## config.mk

```make
export PLATFORM = asap7
export DESIGN_NAME = sram_access_ctrl
export DESIGN_NICKNAME = d
export VERILOG_FILES = /design/src/rtl/sram_access_ctrl.sv
export SDC_FILE = /design/constraint.sdc
export NUM_CORES = 1
export LEC_CHECK = 0
export BUFFER_PORTS_ARGS = -buffer_cell BUFx2_ASAP7_75t_R
export CAP_MARGIN = 20
export CORE_MARGIN = 0.5
export CORE_UTILIZATION = 50
export CORNER = TC
export DETAILED_ROUTE_END_ITERATION = 10
export HOLD_SLACK_MARGIN = 8.0
export PLACE_DENSITY_LB_ADDON = 0.15
export SETUP_SLACK_MARGIN = 40.0
export SYNTH_ARGS = -nofsm -noshare
export SYNTH_HDL_FRONTEND = slang
export SYNTH_SLANG_ARGS = --single-unit
```

## constraint.sdc

```tcl
# times in ps, capacitances in fF
create_clock -name clk -period 485 [get_ports clk]
set_clock_uncertainty 20 [all_clocks]
set_input_delay 145.5 -clock clk [delete_from_list [all_inputs] [get_ports clk]]
set_output_delay 145.5 -clock clk [all_outputs]
set_load 2 [all_outputs]
```

## src/rtl/sram_access_ctrl.sv

```systemverilog
// Burst initiator for one single-port synchronous SRAM: valid/ready commands and write beats in, read beats out.
// Read beat valid 3 cycles after the command; a stalled read beat (rd_ready low) parks the SRAM with mem_cs low.
module sram_access_ctrl #(
  parameter int ADDR  = 8,
  parameter int DATA  = 8,
  parameter int DEPTH = 8,
  parameter int LENW  = 2
) (
  input  logic            clk,
  input  logic            resetn,
  input  logic            req_valid,
  output logic            req_ready,
  input  logic            req_write,
  input  logic [ADDR-1:0] req_addr,
  input  logic [LENW-1:0] req_len,
  input  logic            wr_valid,
  output logic            wr_ready,
  input  logic [DATA-1:0] wr_data,
  output logic            rd_valid,
  input  logic            rd_ready,
  output logic [DATA-1:0] rd_data,
  output logic            rd_last,
  output logic            done,
  output logic            err,
  output logic            mem_cs,
  output logic            mem_rd,
  output logic [ADDR-1:0] mem_addr,
  output logic [DATA-1:0] mem_wdata,
  input  logic [DATA-1:0] mem_rdata
);

  typedef enum logic [2:0] {IDLE, WR, RD_ISSUE, RD_WAIT, RD_RESP, DONE} state_t;

  localparam logic [ADDR:0]   DEPTH_X   = (ADDR+1)'(DEPTH);
  localparam logic [ADDR-1:0] LAST_ADDR = ADDR'(DEPTH - 1);

  state_t          state, state_d;
  logic [ADDR-1:0] cur_addr, cur_addr_d, next_addr;
  logic [LENW-1:0] beats_left, beats_d;
  logic            mem_cs_d, mem_rd_d;
  logic [ADDR-1:0] mem_addr_d;
  logic [DATA-1:0] mem_wdata_d, rd_data_d;
  logic            rd_valid_d, rd_last_d, done_d, err_d;
  logic            addr_bad;

  assign req_ready = (state == IDLE);
  assign wr_ready  = (state == WR);
  assign addr_bad  = ({1'b0, req_addr} >= DEPTH_X);
  // Wrap at the real memory size, not at the address width.
  assign next_addr = (cur_addr == LAST_ADDR) ? '0 : cur_addr + 1'b1;

  always_comb begin
    state_d     = state;
    cur_addr_d  = cur_addr;
    beats_d     = beats_left;
    mem_cs_d    = 1'b0;
    mem_rd_d    = 1'b1;
    mem_addr_d  = mem_addr;
    mem_wdata_d = mem_wdata;
    rd_valid_d  = rd_valid;
    rd_data_d   = rd_data;
    rd_last_d   = rd_last;
    done_d      = 1'b0;
    err_d       = 1'b0;
    case (state)
      IDLE: begin
        if (req_valid) begin
          cur_addr_d = req_addr;
          beats_d    = req_len;
          if (addr_bad) begin
            state_d = DONE;
            done_d  = 1'b1;
            err_d   = 1'b1;
          end else if (req_write) begin
            state_d = WR;
          end else begin
            state_d    = RD_ISSUE;
            mem_cs_d   = 1'b1;
            mem_addr_d = req_addr;
          end
        end
      end
      WR: begin
        if (wr_valid) begin
          mem_cs_d    = 1'b1;
          mem_rd_d    = 1'b0;
          mem_addr_d  = cur_addr;
          mem_wdata_d = wr_data;
          cur_addr_d  = next_addr;
          beats_d     = beats_left - 1'b1;
          if (beats_left == '0) begin
            state_d = DONE;
            done_d  = 1'b1;
          end
        end
      end
      RD_ISSUE: state_d = RD_WAIT;
      RD_WAIT: begin
        rd_data_d  = mem_rdata;
        rd_valid_d = 1'b1;
        rd_last_d  = (beats_left == '0);
        state_d    = RD_RESP;
      end
      RD_RESP: begin
        // The next read is only issued once the pending beat is consumed.
        if (rd_ready) begin
          rd_valid_d = 1'b0;
          rd_last_d  = 1'b0;
          if (rd_last) begin
            state_d = DONE;
            done_d  = 1'b1;
          end else begin
            state_d    = RD_ISSUE;
            mem_cs_d   = 1'b1;
            mem_addr_d = next_addr;
            cur_addr_d = next_addr;
            beats_d    = beats_left - 1'b1;
          end
        end
      end
      DONE:    state_d = IDLE;
      default: state_d = IDLE;
    endcase
  end

  always_ff @(posedge clk or negedge resetn) begin
    if (!resetn) begin
      state      <= IDLE;
      cur_addr   <= '0;
      beats_left <= '0;
      mem_cs     <= 1'b0;
      mem_rd     <= 1'b1;
      mem_addr   <= '0;
      mem_wdata  <= '0;
      rd_valid   <= 1'b0;
      rd_data    <= '0;
      rd_last    <= 1'b0;
      done       <= 1'b0;
      err        <= 1'b0;
    end else begin
      state      <= state_d;
      cur_addr   <= cur_addr_d;
      beats_left <= beats_d;
      mem_cs     <= mem_cs_d;
      mem_rd     <= mem_rd_d;
      mem_addr   <= mem_addr_d;
      mem_wdata  <= mem_wdata_d;
      rd_valid   <= rd_valid_d;
      rd_data    <= rd_data_d;
      rd_last    <= rd_last_d;
      done       <= done_d;
      err        <= err_d;
    end
  end

endmodule

```

Word-level counts from Yosys, hierarchy flattened
Cells that the tools add are included.
{"block": "totals", "ff_bits": 43, "latch_bits": 0, "mem_bits_rw": 0, "mem_bits_ro": 0, "in_bits": 32, "out_inout_bits": 32, "word_cells": 80, "n_memories": 0}
{"block": "op_classes", "add_sub_neg": 2, "multipliers": 0, "div_mod_pow": 0, "n_lt_le_gt_ge": 1, "eq_ne": 12, "shift": 0, "muxes": 44, "bitwise": 0, "n_reduce_logical": 9}
{"op": "8-bit 2-to-1 mux", "count": 9}
{"op": "8-bit case mux with 3 select lines", "count": 2}
{"op": "3-bit 2-to-1 mux", "count": 6}
{"op": "1-bit 2-to-1 mux", "count": 16}
{"op": "3-bit case mux with 5 select lines", "count": 1}
{"op": "2-bit != test (second input constant)", "count": 6}
{"op": "2-bit 2-to-1 mux", "count": 5}
{"op": "8-bit by 1-bit adder with 8-bit output (second input constant)", "count": 1}
{"op": "8-bit by 3-bit == test with 1-bit output (second input constant)", "count": 1}
{"op": "8-bit by 4-bit >= comparator with 1-bit output (second input constant)", "count": 1}
{"op": "7-bit AND reduction", "count": 1}
{"op": "3-bit by 2-bit == test with 1-bit output (second input constant)", "count": 2}
{"op": "1-bit case mux with 3 select lines", "count": 2}
{"op": "2-bit case mux with 3 select lines", "count": 1}
{"op": "5-bit AND reduction", "count": 1}
{"op": "1-bit case mux with 2 select lines", "count": 2}
{"op": "2-bit AND reduction", "count": 2}
{"op": "4-bit AND reduction", "count": 1}
{"op": "3-bit by 1-bit == test with 1-bit output (second input constant)", "count": 1}
{"op": "3-bit == test (second input constant)", "count": 1}
{"op": "3-bit zero test", "count": 1}
{"op": "3-bit nonzero test", "count": 1}
{"op": "2-bit zero test", "count": 1}
{"op": "2-bit by 1-bit != test with 1-bit output (second input constant)", "count": 1}
{"op": "other kinds (2)", "count": 2}

Logic depth before layout (Yosys ltp)
Gate-level depths: netlist of the first run.
{"block": "depth", "depth_word": 5, "mapped_depth": 6, "ltp_nobuf": 4}

Worst setup path before layout of the first run
No wires, ideal clock.
{"block": "synth_path", "kind": "input -> register", "from": "input req_addr[4]", "to": "register mem_addr[1]", "setup_ps": 19.5, "arrival_ps": 318.6, "t_required_ps": 445.5, "path_slack_ps": 126.9, "stages": 4, "n_path_buf": 0, "path_cell_list": "OR5x2 > OAI21x1 > AO31x2 > OA31x2"}
{"block": "synth_via", "elab_chain_cells": 3}
{"element": "from (decl)", "line": "14", "rtl": "input logic [ADDR-1:0] req_addr,"}
{"element": "8-bit by 4-bit >= comparator with 1-bit output", "line": "48", "rtl": "assign addr_bad = ({1'b0, req_addr} >= DEPTH_X);"}
{"element": "2-bit != test (no line)"}
{"element": "7-bit AND reduction (no line)"}
{"element": "to (signal assigned)", "line": "146", "rtl": "mem_addr <= mem_addr_d;"}
{"element": "to (decl)", "line": "27", "rtl": "output logic [ADDR-1:0] mem_addr,"}
Every way passes these cells.
A chain may end at the register's enable or synchronous reset.

Final worst setup path of the first run
{"block": "layout_path", "from": "register state[2]", "to": "output wr_ready"}
{"block": "layout_via", "elab_chain_cells": 1}
{"element": "from (decl)", "line": "37", "rtl": "state_t state, state_d;"}
{"element": "from (signal assigned)", "line": "141", "rtl": "state <= state_d;"}
{"element": "3-bit by 1-bit == test with 1-bit output", "line": "47", "rtl": "assign wr_ready = (state == WR);"}
{"element": "to (decl)", "line": "17", "rtl": "output logic wr_ready,"}
Every way passes these cells.

==> metrics, run 1 <==
Clock transition at path regs=41 ps; Crit Path Class=flop to primary output; Final period util=83.69%; pin count of the biggest net entering global routing=31; I/O pins=between 60 and 70; RSZ-0062 raised after global routing=false; Detail Route Antenna Nets=0; Worst EP required=between 300 and 400 ps; DR WL/cell=about 1.8 microns; M2 wire length=~300 microns; DRT Pass-1 Iters=2; TritonCTS clock tree=built; P per Cell Area=15200 nW/um^2; tightest hold margin=between 30 and 40 ps; Static Leak=between 30 and 40 nW; Post-Route WL=around 800 microns; Buffers & Inverters on Critical Path=1; placed insts=approximately 440; final setup violation count=0; worst slew pin tran=between 100 and 150 ps; H-tree levels=2; fin cells=453; Ys Warns=1; Slew HR=a little over half; clk buf depth=2; CP Data Arrival Time=~240 ps; dominant synthesized flop cell=DFFASRHQNx1; final hold vios=0; post-layout util=between 60% and 70%; Logic pwr share=between 60% and 70%; status=finished clean; CTS Buf Count=5; IO buf count=63; clock group share of total power=between 7 and 8%; most frequent cells in the layout=BUFx2, INVx1, DFFASRHQNx1, TIEHIx1, AND2x2; Crit-path slowest cell=DFFASRHQNx1; Flop pwr share=~29%; Starting Density=between 50% and 60%; Vias/cell=between 6 and 7; Rows=33; IR drop worst, VDD=3.406 mV; crit-path cells=AND2x2 -> AND2x2 -> BUFx2; critical path's most frequent cell=AND2x2; chip height=between 10 and 15 microns; Setup crit end kind=primary output; Internal Power=a little over 400 uW; die area=between 100 and 150 sq um; ratio of cells with drive above 1 in the final layout=38.50%; post_cts resized=0; smallest setup slack after layout=between 70 and 80 ps; count of final max-slew check failures=0; worst skew pair latency=56 ps; critical path peak fanout=19; Post-Place Cell Area=between 40 and 50 sq um; highest clock rate=~2500 MHz; Power, Total=740.8 uW; Root Buffer=BUFx2; Critical Path Max Stage Delay=~66 ps; GRT Total Usage=9.831%; Antenna diodes=0; DR WL M4=roughly 72 microns; design area=roughly 49 sq um; commonest non-fill, non-tap cell in the layout=BUFx2; sw power=326.9 uW; first-pass GRT wire length=approximately 1300 microns; drt drc=0; Startpoint Class=flop; number of nets in the layout=between 400 and 500; number of synthesized register bits=43; post-synthesis cell type count=40; vias in the first global route=2714; synthesized instance count=289; initial drt markers=between 70 and 80; vias=3087; grt ovf=0; Clock Sinks=43; crit path time final=slightly above 400 ps; Post-synth ARST share=100.0%; Chip Width=about 10 microns; Seq/Total Area, Yosys=about two fifths; Max Cap Viol=0; Final HPWL DP=~590 microns; Hold Crit Class=flop to flop; Cell Area, Synth=41.09 sq um; P&R area growth vs syn=18.63%; delay-heaviest family, CP=simple AND/OR/NAND/NOR gates; Avg Cell Area, Syn=about 0.14 sq um; CORE AREA=~80 sq um; sw frac=about 44%; RD Place Congestion=0.5299; final setup TNS=0 ps; pre-CTS setup slack=between 90 and 100 ps; M3 wire length=approximately 390 microns
-- worst paths after layout --
path | slack [ps] | cells after the start | endpoint | startpoint
max | 79 | 3 | wr_ready | state[2]$_DFFE_PN0P_
min | 35 | 1 | beats_left[1]$_DFFE_PN0P_ | beats_left[1]$_DFFE_PN0P_
max reg2reg | 121 | 5 | cur_addr[1]$_DFFE_PN0P_ | state[0]$_DFFE_PN0P_
min reg2reg | 35 | 1 | beats_left[1]$_DFFE_PN0P_ | beats_left[1]$_DFFE_PN0P_
max in group asynchronous | 287 | 2 | cur_addr[2]$_DFFE_PN0P_ | resetn
min in group asynchronous | 64 | 1 | mem_wdata[2]$_DFFE_PN0P_ | resetn
-- layer usage --
layer	vias to the layer above	share of wire, %	track usage, %
M4	42	9.0	2.073
M1	1162	-	-
M7	-	0	0
M2	1684	38	24.43
M5	0	3.5	2.741
M3	199	49	19.04
M6	0	0	0
-- logic make-up after synthesis --
logic type / synth area share (%)
AOI/OAI and AO/OA: 34.03
and+or+nand+nor: 14.94
buffers and inverters: 10.82
DFF: 39.67
xor gates and xnor gates: 0.4258
other: 0.1065
-- final cells by class --
cell class,count,area [sq um]
sequential,43,16.30
clock buffer,6,0.5686
multi-input combinational,167,20.30
tie,43,1.881
clock inverter,2,0.1750
tap,66,1.925
timing repair buffer,68,5.030
fill,451,31.61
inverter,58,2.566
-- worst reg2reg max path, delay by kind of cell, from the launching register on --
kind,cells,stage delay [ps]
AO/OA/AOI/OAI,4,192
buffers and inverters,1,52
flip-flops,1,97
-- sequential cells by signal, indices dropped and copies added, names as in the netlist, 2 cells and up --
signal      cells
cur_addr        8
mem_addr        8
mem_wdata       8
rd_data         8
state           3
beats_left      2
-- synth_stat cells, types with 2 or more instances --
library cell	number	area, sq um
INVx1	56	2.449
DFFASRHQNx1	43	16.30
AND2x2	23	2.012
AO21x1	21	1.837
OA21x2	14	1.429
AO221x1	13	1.895
BUFx2	11	0.8019
AO31x2	10	2.333
AND3x1	9	0.7873
OA211x2	9	1.050
OAI21x1	8	0.9331
BUFx3	6	0.5249
NOR2x1	6	0.5249
OAI22x1	6	0.8748
OR3x1	6	0.5249
AO22x1	5	0.6561
AO32x1	4	0.4666
OA31x2	4	0.8748
AND4x1	3	0.3062
AO222x2	3	0.5249
OR4x1	3	0.3062
AOI211x1	2	0.3499
AOI21x1	2	0.2333
BUFx6f	2	0.2916
INVx2	2	0.1166
NAND2x1	2	0.1750
OR2x2	2	0.1750
OR5x1	2	0.2333
-- what timing repair did --
action | CTS | global route
endpoints found under the hold margin | 0 | 0
endpoints found under the setup margin | 1 | 0
hold buffers | 0 | 0
setup buffers | 1 | 0
-- power by group through the flow --
| stage | logic [mW] | clock network (mW) | registers, mW |
|---|---|---|---|
| 3_3_place_gp | 0.463 | 0 | 0.218 |
| 2_1_floorplan | 0.420 | 0 | 0.205 |
| 3_5_place_dp | 0.468 | 0 | 0.218 |
| 6_report | 0.471 | 0.0569 | 0.213 |
| 5_1_grt | 0.493 | 0.0607 | 0.216 |
| 4_1_cts | 0.471 | 0.0582 | 0.213 |
Power figures use the tool's default switching activity.
==> inputs of run 2 (changes only) <==
Clock period 485 ps to 355 ps, I/O delays scaled along.
==> run 2 against run 1 <==
Sequential power rose by 32%; critical path depth did not move; register-to-register slack got worse by 80 ps; clock-buffer cell count did not move; core utilization rose by 4.0 points; sequential share of layout area fell by 2.1 points; power rose by 52%; worst hold slack got worse by 9.0 ps; combinational power rose by 63%; flip-flop and latch count did not move; via count rose by 4.2%; critical endpoint is now req_ready.
==> metrics, run 2 (same netlist as run 1, synthesis figures left out) <==
IR drop worst, VDD=5.259 mV; R2R setup slack=roughly 40 ps; Detail Route Antenna Nets=0; worst slew pin tran=approximately 96 ps; TritonCTS clock tree=built; IO buf count=63; final setup violation count=0; worst reg2reg path startpoint=state[2]$_DFFE_PN0P_; CP Data Arrival Time=between 200 and 250 ps; first-pass GRT wire length=approximately 1300 microns; Logic pwr share=approximately two thirds; Slew HR=between 70% and 80%; vias=3218; DR WL/cell=around 1.8 microns; die area=101.3 sq um; Max Cap Viol=0; M3 wire length=~420 microns; critical path peak fanout=3; hold buffer count at CTS=0; Setup crit end kind=primary output; DR WL M4=roughly 82 microns; Reg2Reg Depth=7; commonest non-fill, non-tap cell in the layout=BUFx2; Final HPWL DP=approximately 600 microns; Chip Width=a little over 10 microns; P&R area growth vs syn=26.55%; Antenna diodes=0; CTS Buf Count=5; CORE AREA=80.35 sq um; sw power=slightly below 500 uW; FILL cells=roughly 470; H-tree levels=2; Hold Crit Class=input pin to asynchronous set/reset pin; final hold vios=0; initial drt markers=90; drt drc=0; P per Cell Area=~22000 nW/um^2; status=finished clean; DRT Pass-1 Iters=4; Root Buffer=BUFx2; RD Place Congestion=between 0.5 and 0.6; Clock Sinks=43; grt ovf=0; highest clock rate=about 3000 MHz; Vias/cell=roughly 6.7; M2 wire length=between 300 and 400 microns; chip height=just over 10 microns; GRT Total Usage=10.49%; pin count of the biggest net entering global routing=30; Startpoint Class=flop; sw frac=between 40% and 50%; Internal Power=approximately 650 uW; number of nets in the layout=~450; I/O pins=64; clock group share of total power=around 6.9%; RSZ-0062 raised after global routing=true; Static Leak=between 30 and 40 nW; Flop pwr share=roughly 25%; vias in the first global route=roughly 2900; Post-Route WL=between 800 and 900 microns; ratio of cells with drive above 1 in the final layout=between 40 and 50%; clk buf depth=2; Starting Density=between 50 and 60%; count of final max-slew check failures=0; final setup TNS=0 ps; post-layout util=around 65%; Rows=33; crit path launch=state[2]$_DFFE_PN0P_; most frequent cells in the layout=BUFx2, INVx1, DFFASRHQNx1, TIEHIx1, BUFx3; worst r2r dst=cur_addr[3]$_DFFE_PN0P_; Clock transition at path regs=42 ps; Crit Path Class=flop to primary output; Worst EP required=229 ps; worst skew pair latency=57 ps; Final period util=a little over nine tenths; crit path time final=between 300 and 400 ps
-- run 2: changes by cell type in the layout (fill, tap and decap cells not counted), moves of 2 or more --
cell,previous run,this run
BUFx3,5,25
BUFx6f,0,8
AND2x2,23,20
AND2x4,0,3
BUFx2,68,66
-- run 2: worst max path at each step --
stage                                         end  slack, ps  depth (start not counted)
after floorplan           mem_addr[1]$_DFFE_PN0P_         36                          4
after global placement    mem_addr[1]$_DFFE_PN0P_         21                          6
after detailed placement  mem_addr[6]$_DFFE_PN0P_         18                          6
after CTS                               req_ready         22                          3
after global routing                    req_ready         13                          3
final                                   req_ready         19                          3
-- run 2: worst max-delay path: stages, from the launching register on --
cell,delay (ps)
DFFASRHQNx1,78
BUFx3,28
AND3x4,29
BUFx6f,18
-- run 2: repair_timing --
item | 4_1_cts | 5_1_grt
endpoints found under the hold margin | 0 | 0
setup endpoints to repair | 20 | 19
cloned | 3 | 0
setup buffers | 14 | 3
resized for setup | 9 | 6
pin swaps | 7 | 7
-- run 2: power by group through the flow --
stage / Clock (mW) / Sequential (mW) / Combinational (mW)
6_report: 0.0778 / 0.281 / 0.769
5_1_grt: 0.0820 / 0.285 / 0.800
4_1_cts: 0.0786 / 0.281 / 0.750
2_1_floorplan: 0 / 0.280 / 0.574
3_3_place_gp: 0 / 0.294 / 0.666
3_5_place_dp: 0 / 0.295 / 0.672
-- run 2: layer usage --
metal | track usage, % | vias up | part of all wire [%]
M1 | - | 1218 | -
M2 | 25.04 | 1761 | 38
M3 | 21.07 | 198 | 50
M4 | 2.602 | 41 | 9.7
M5 | 2.615 | 0 | 2.6
M6 | 0 | 0 | 0
M7 | 0 | - | 0
-- run 2: layout make-up --
| class | count | area (sq um) | share of cell area (%) |
|---|---|---|---|
| Sequential cell | 43 | 16.30 | 31.35 |
| Tie cell | 43 | 1.881 | 3.617 |
| Clock inverter | 2 | 0.1895 | 0.3646 |
| Timing Repair Buffer | 94 | 7.800 | 15.00 |
| Multi-Input combinational cell | 168 | 20.78 | 39.96 |
| Inverter | 58 | 2.581 | 4.964 |
| Tap cell | 66 | 1.925 | 3.702 |
| Clock buffer | 6 | 0.5395 | 1.038 |
-- run 2: through the flow --
stage | setup slack (ps) | instances | power [mW] | instance area, sq um | hold slack [ps]
final | 19.01 | 480 | 1.128 | 51.99 | 26.21
after global routing | 13.44 | 480 | 1.168 | 51.99 | 25.07
after CTS | 22.11 | 477 | 1.110 | 51.53 | 26.36
after detailed placement | 18.29 | 452 | 0.9664 | 48.78 | 37.36
after global placement | 21.15 | 452 | 0.9605 | 48.78 | 37.15
after floorplan | 35.92 | 331 | 0.8538 | 42.92 | 35.23
==> inputs of run 3 (changes only) <==
Settings changed: PLACE_DENSITY from default to 0.77, PLACE_DENSITY_LB_ADDON 0.15 to default.
==> run 3 against run 2 <==
Power is 3.7% lower; critical endpoint unchanged; flip-flop and latch count stayed put; clock power is 3.3% higher; combinational power is 6.1% lower; largest power group unchanged; critical path type unchanged; first-iteration DRC count is 41% higher.
==> metrics, run 3 (same netlist as run 1, synthesis figures left out) <==
Clock transition at path regs=41 ps; Internal Power=618.9 uW; R2R setup slack=between 40 and 50 ps; DRT Pass-1 Iters=4; DR WL/cell=about 1.7 microns; Buffers & Inverters on Critical Path=2; RSZ-0062 raised after global routing=true; IO buf count=63; Static Leak=~33 nW; most frequent cells in the layout=BUFx2, INVx1, DFFASRHQNx1, TIEHIx1, AO21x1; drt drc=0; DR WL M4=just under 80 microns; Starting Density=51.13%; count of final max-slew check failures=0; commonest non-fill, non-tap cell in the layout=BUFx2; Final period util=between 90% and 100%; chip height=around 10 microns; Root Buffer=BUFx2; Clock Sinks=43; Max Cap Viol=0; crit-path cells=BUFx3 -> AND3x4 -> BUFx6f; I/O pins=64; critical path peak fanout=4; initial drt markers=127; Final HPWL DP=598.5 microns; Chip Width=10.06 microns; final hold vios=0; Antenna diodes=0; CORE AREA=around 80 sq um; crit path time final=339.9 ps; TritonCTS clock tree=built; final setup TNS=0 ps; Logic pwr share=66.5%; CTS Buf Count=5; pin count of the biggest net entering global routing=28; clock group share of total power=approximately 7.4%; Hold Crit Class=input pin to asynchronous set/reset pin; P&R area growth vs syn=23.64%; vias in the first global route=~2900; sw power=~470 uW; Rows=33; first-pass GRT wire length=roughly 1300 microns; clk buf depth=2; final setup violation count=0; grt ovf=0; number of nets in the layout=435; sw frac=approximately 43%; Startpoint Class=flop; Reg2Reg Depth=6; tightest hold margin=28.64 ps; hold buffer count at CTS=0; Detail Route Antenna Nets=0; RD Place Congestion=about 0.54; H-tree levels=2; Slew HR=about three quarters; Vias/cell=just under 7; highest clock rate=about 2900 MHz; vias=approximately 3300; GRT Total Usage=10.06%; status=finished clean; die area=slightly above 100 sq um; P per Cell Area=roughly 21000 nW/um^2; Critical Path Max Stage Delay=between 80 and 90 ps; CP Data Arrival Time=around 210 ps; Crit Path Class=flop to primary output; worst r2r dst=cur_addr[4]$_DFFE_PN0P_; M3 wire length=approximately 420 microns; Post-Route WL=between 800 and 900 microns; delay-heaviest family, CP=flip-flops; Crit-path slowest cell=DFFASRHQNx1; worst slew pin tran=between 80 and 90 ps; Setup crit end kind=primary output; Worst EP required=~230 ps; M2 wire length=between 200 and 300 microns; IR drop worst, VDD=between 5 and 6 mV; worst reg2reg path startpoint=state[1]$_DFFE_PN0P_; ratio of cells with drive above 1 in the final layout=40.84%; worst skew pair latency=just under 60 ps; Flop pwr share=roughly a quarter
[run 3: cell type report]
type / instances / area, sq um
Inverter: 58 / 2.566
Tie cell: 43 / 1.881
Clock buffer: 6 / 0.5686
Timing Repair Buffer: 84 / 6.751
Tap cell: 66 / 1.925
Clock inverter: 2 / 0.1750
Fill cell: 438 / 29.55
Sequential cell: 43 / 16.30
Multi-Input combinational cell: 168 / 20.63
[run 3: how the worst max path moves through the flow]
stage | from | to | cells after the start | slack (ps)
global placement | req_addr[5] | mem_addr[1]$_DFFE_PN0P_ | 6 | 23
CTS | state[2]$_DFFE_PN0P_ | req_ready | 3 | 17
floorplan | req_addr[4] | mem_addr[1]$_DFFE_PN0P_ | 4 | 36
global route | state[2]$_DFFE_PN0P_ | req_ready | 3 | 8
detailed placement | state[2]$_DFFE_PN0P_ | mem_addr[6]$_DFFE_PN0P_ | 5 | 18
finish | state[2]$_DFFE_PN0P_ | req_ready | 3 | 15
[run 3: timing repair]
| item | CTS | global route |
|---|---|---|
| resized for setup | 6 | 2 |
| cloned | 0 | 1 |
| setup buffers | 10 | 1 |
| hold endpoints to repair | 0 | 0 |
| endpoints found under the setup margin | 19 | 14 |
| pin swaps | 4 | 1 |
[run 3: stage by stage]
step / power [mW] / util, % / worst slack (ps) / instances / area (sq um)
floorplan: 0.8538 / - / 35.92 / 331 / 42.92
finish: 1.086 / 63.22 / 15.07 / 470 / 50.80
global route: 1.124 / 63.22 / 7.544 / 470 / 50.80
global placement: 0.9498 / 60.42 / 23.15 / 450 / 48.55
detailed placement: 0.9569 / 60.42 / 17.88 / 450 / 48.55
CTS: 1.071 / 62.77 / 17.47 / 468 / 50.43
[run 3: power by group through the flow]
| stage | Combinational [mW] | Sequential (mW) | Clock [mW] |
|---|---|---|---|
| after floorplan | 0.574 | 0.280 | 0 |
| after CTS | 0.706 | 0.283 | 0.0816 |
| after detailed placement | 0.657 | 0.299 | 0 |
| after global placement | 0.651 | 0.298 | 0 |
| final | 0.722 | 0.284 | 0.0804 |
| after global routing | 0.751 | 0.288 | 0.0850 |
[run 3: per-layer routing]
metal	track usage, %	part of all wire [%]	vias to the layer above
M1	-	-	1197
M2	23.91	36	1771
M3	20.29	51	235
M4	2.073	9.6	54
M5	2.910	3.4	0
M6	0	0	0
M7	0	0	-
[run 3: worst reg2reg max path: cells and delay by family (launching register included)]
kind / cells / stage delay (ps)
compound gates: 4 / 138
buf+inv: 2 / 59
flops: 1 / 77
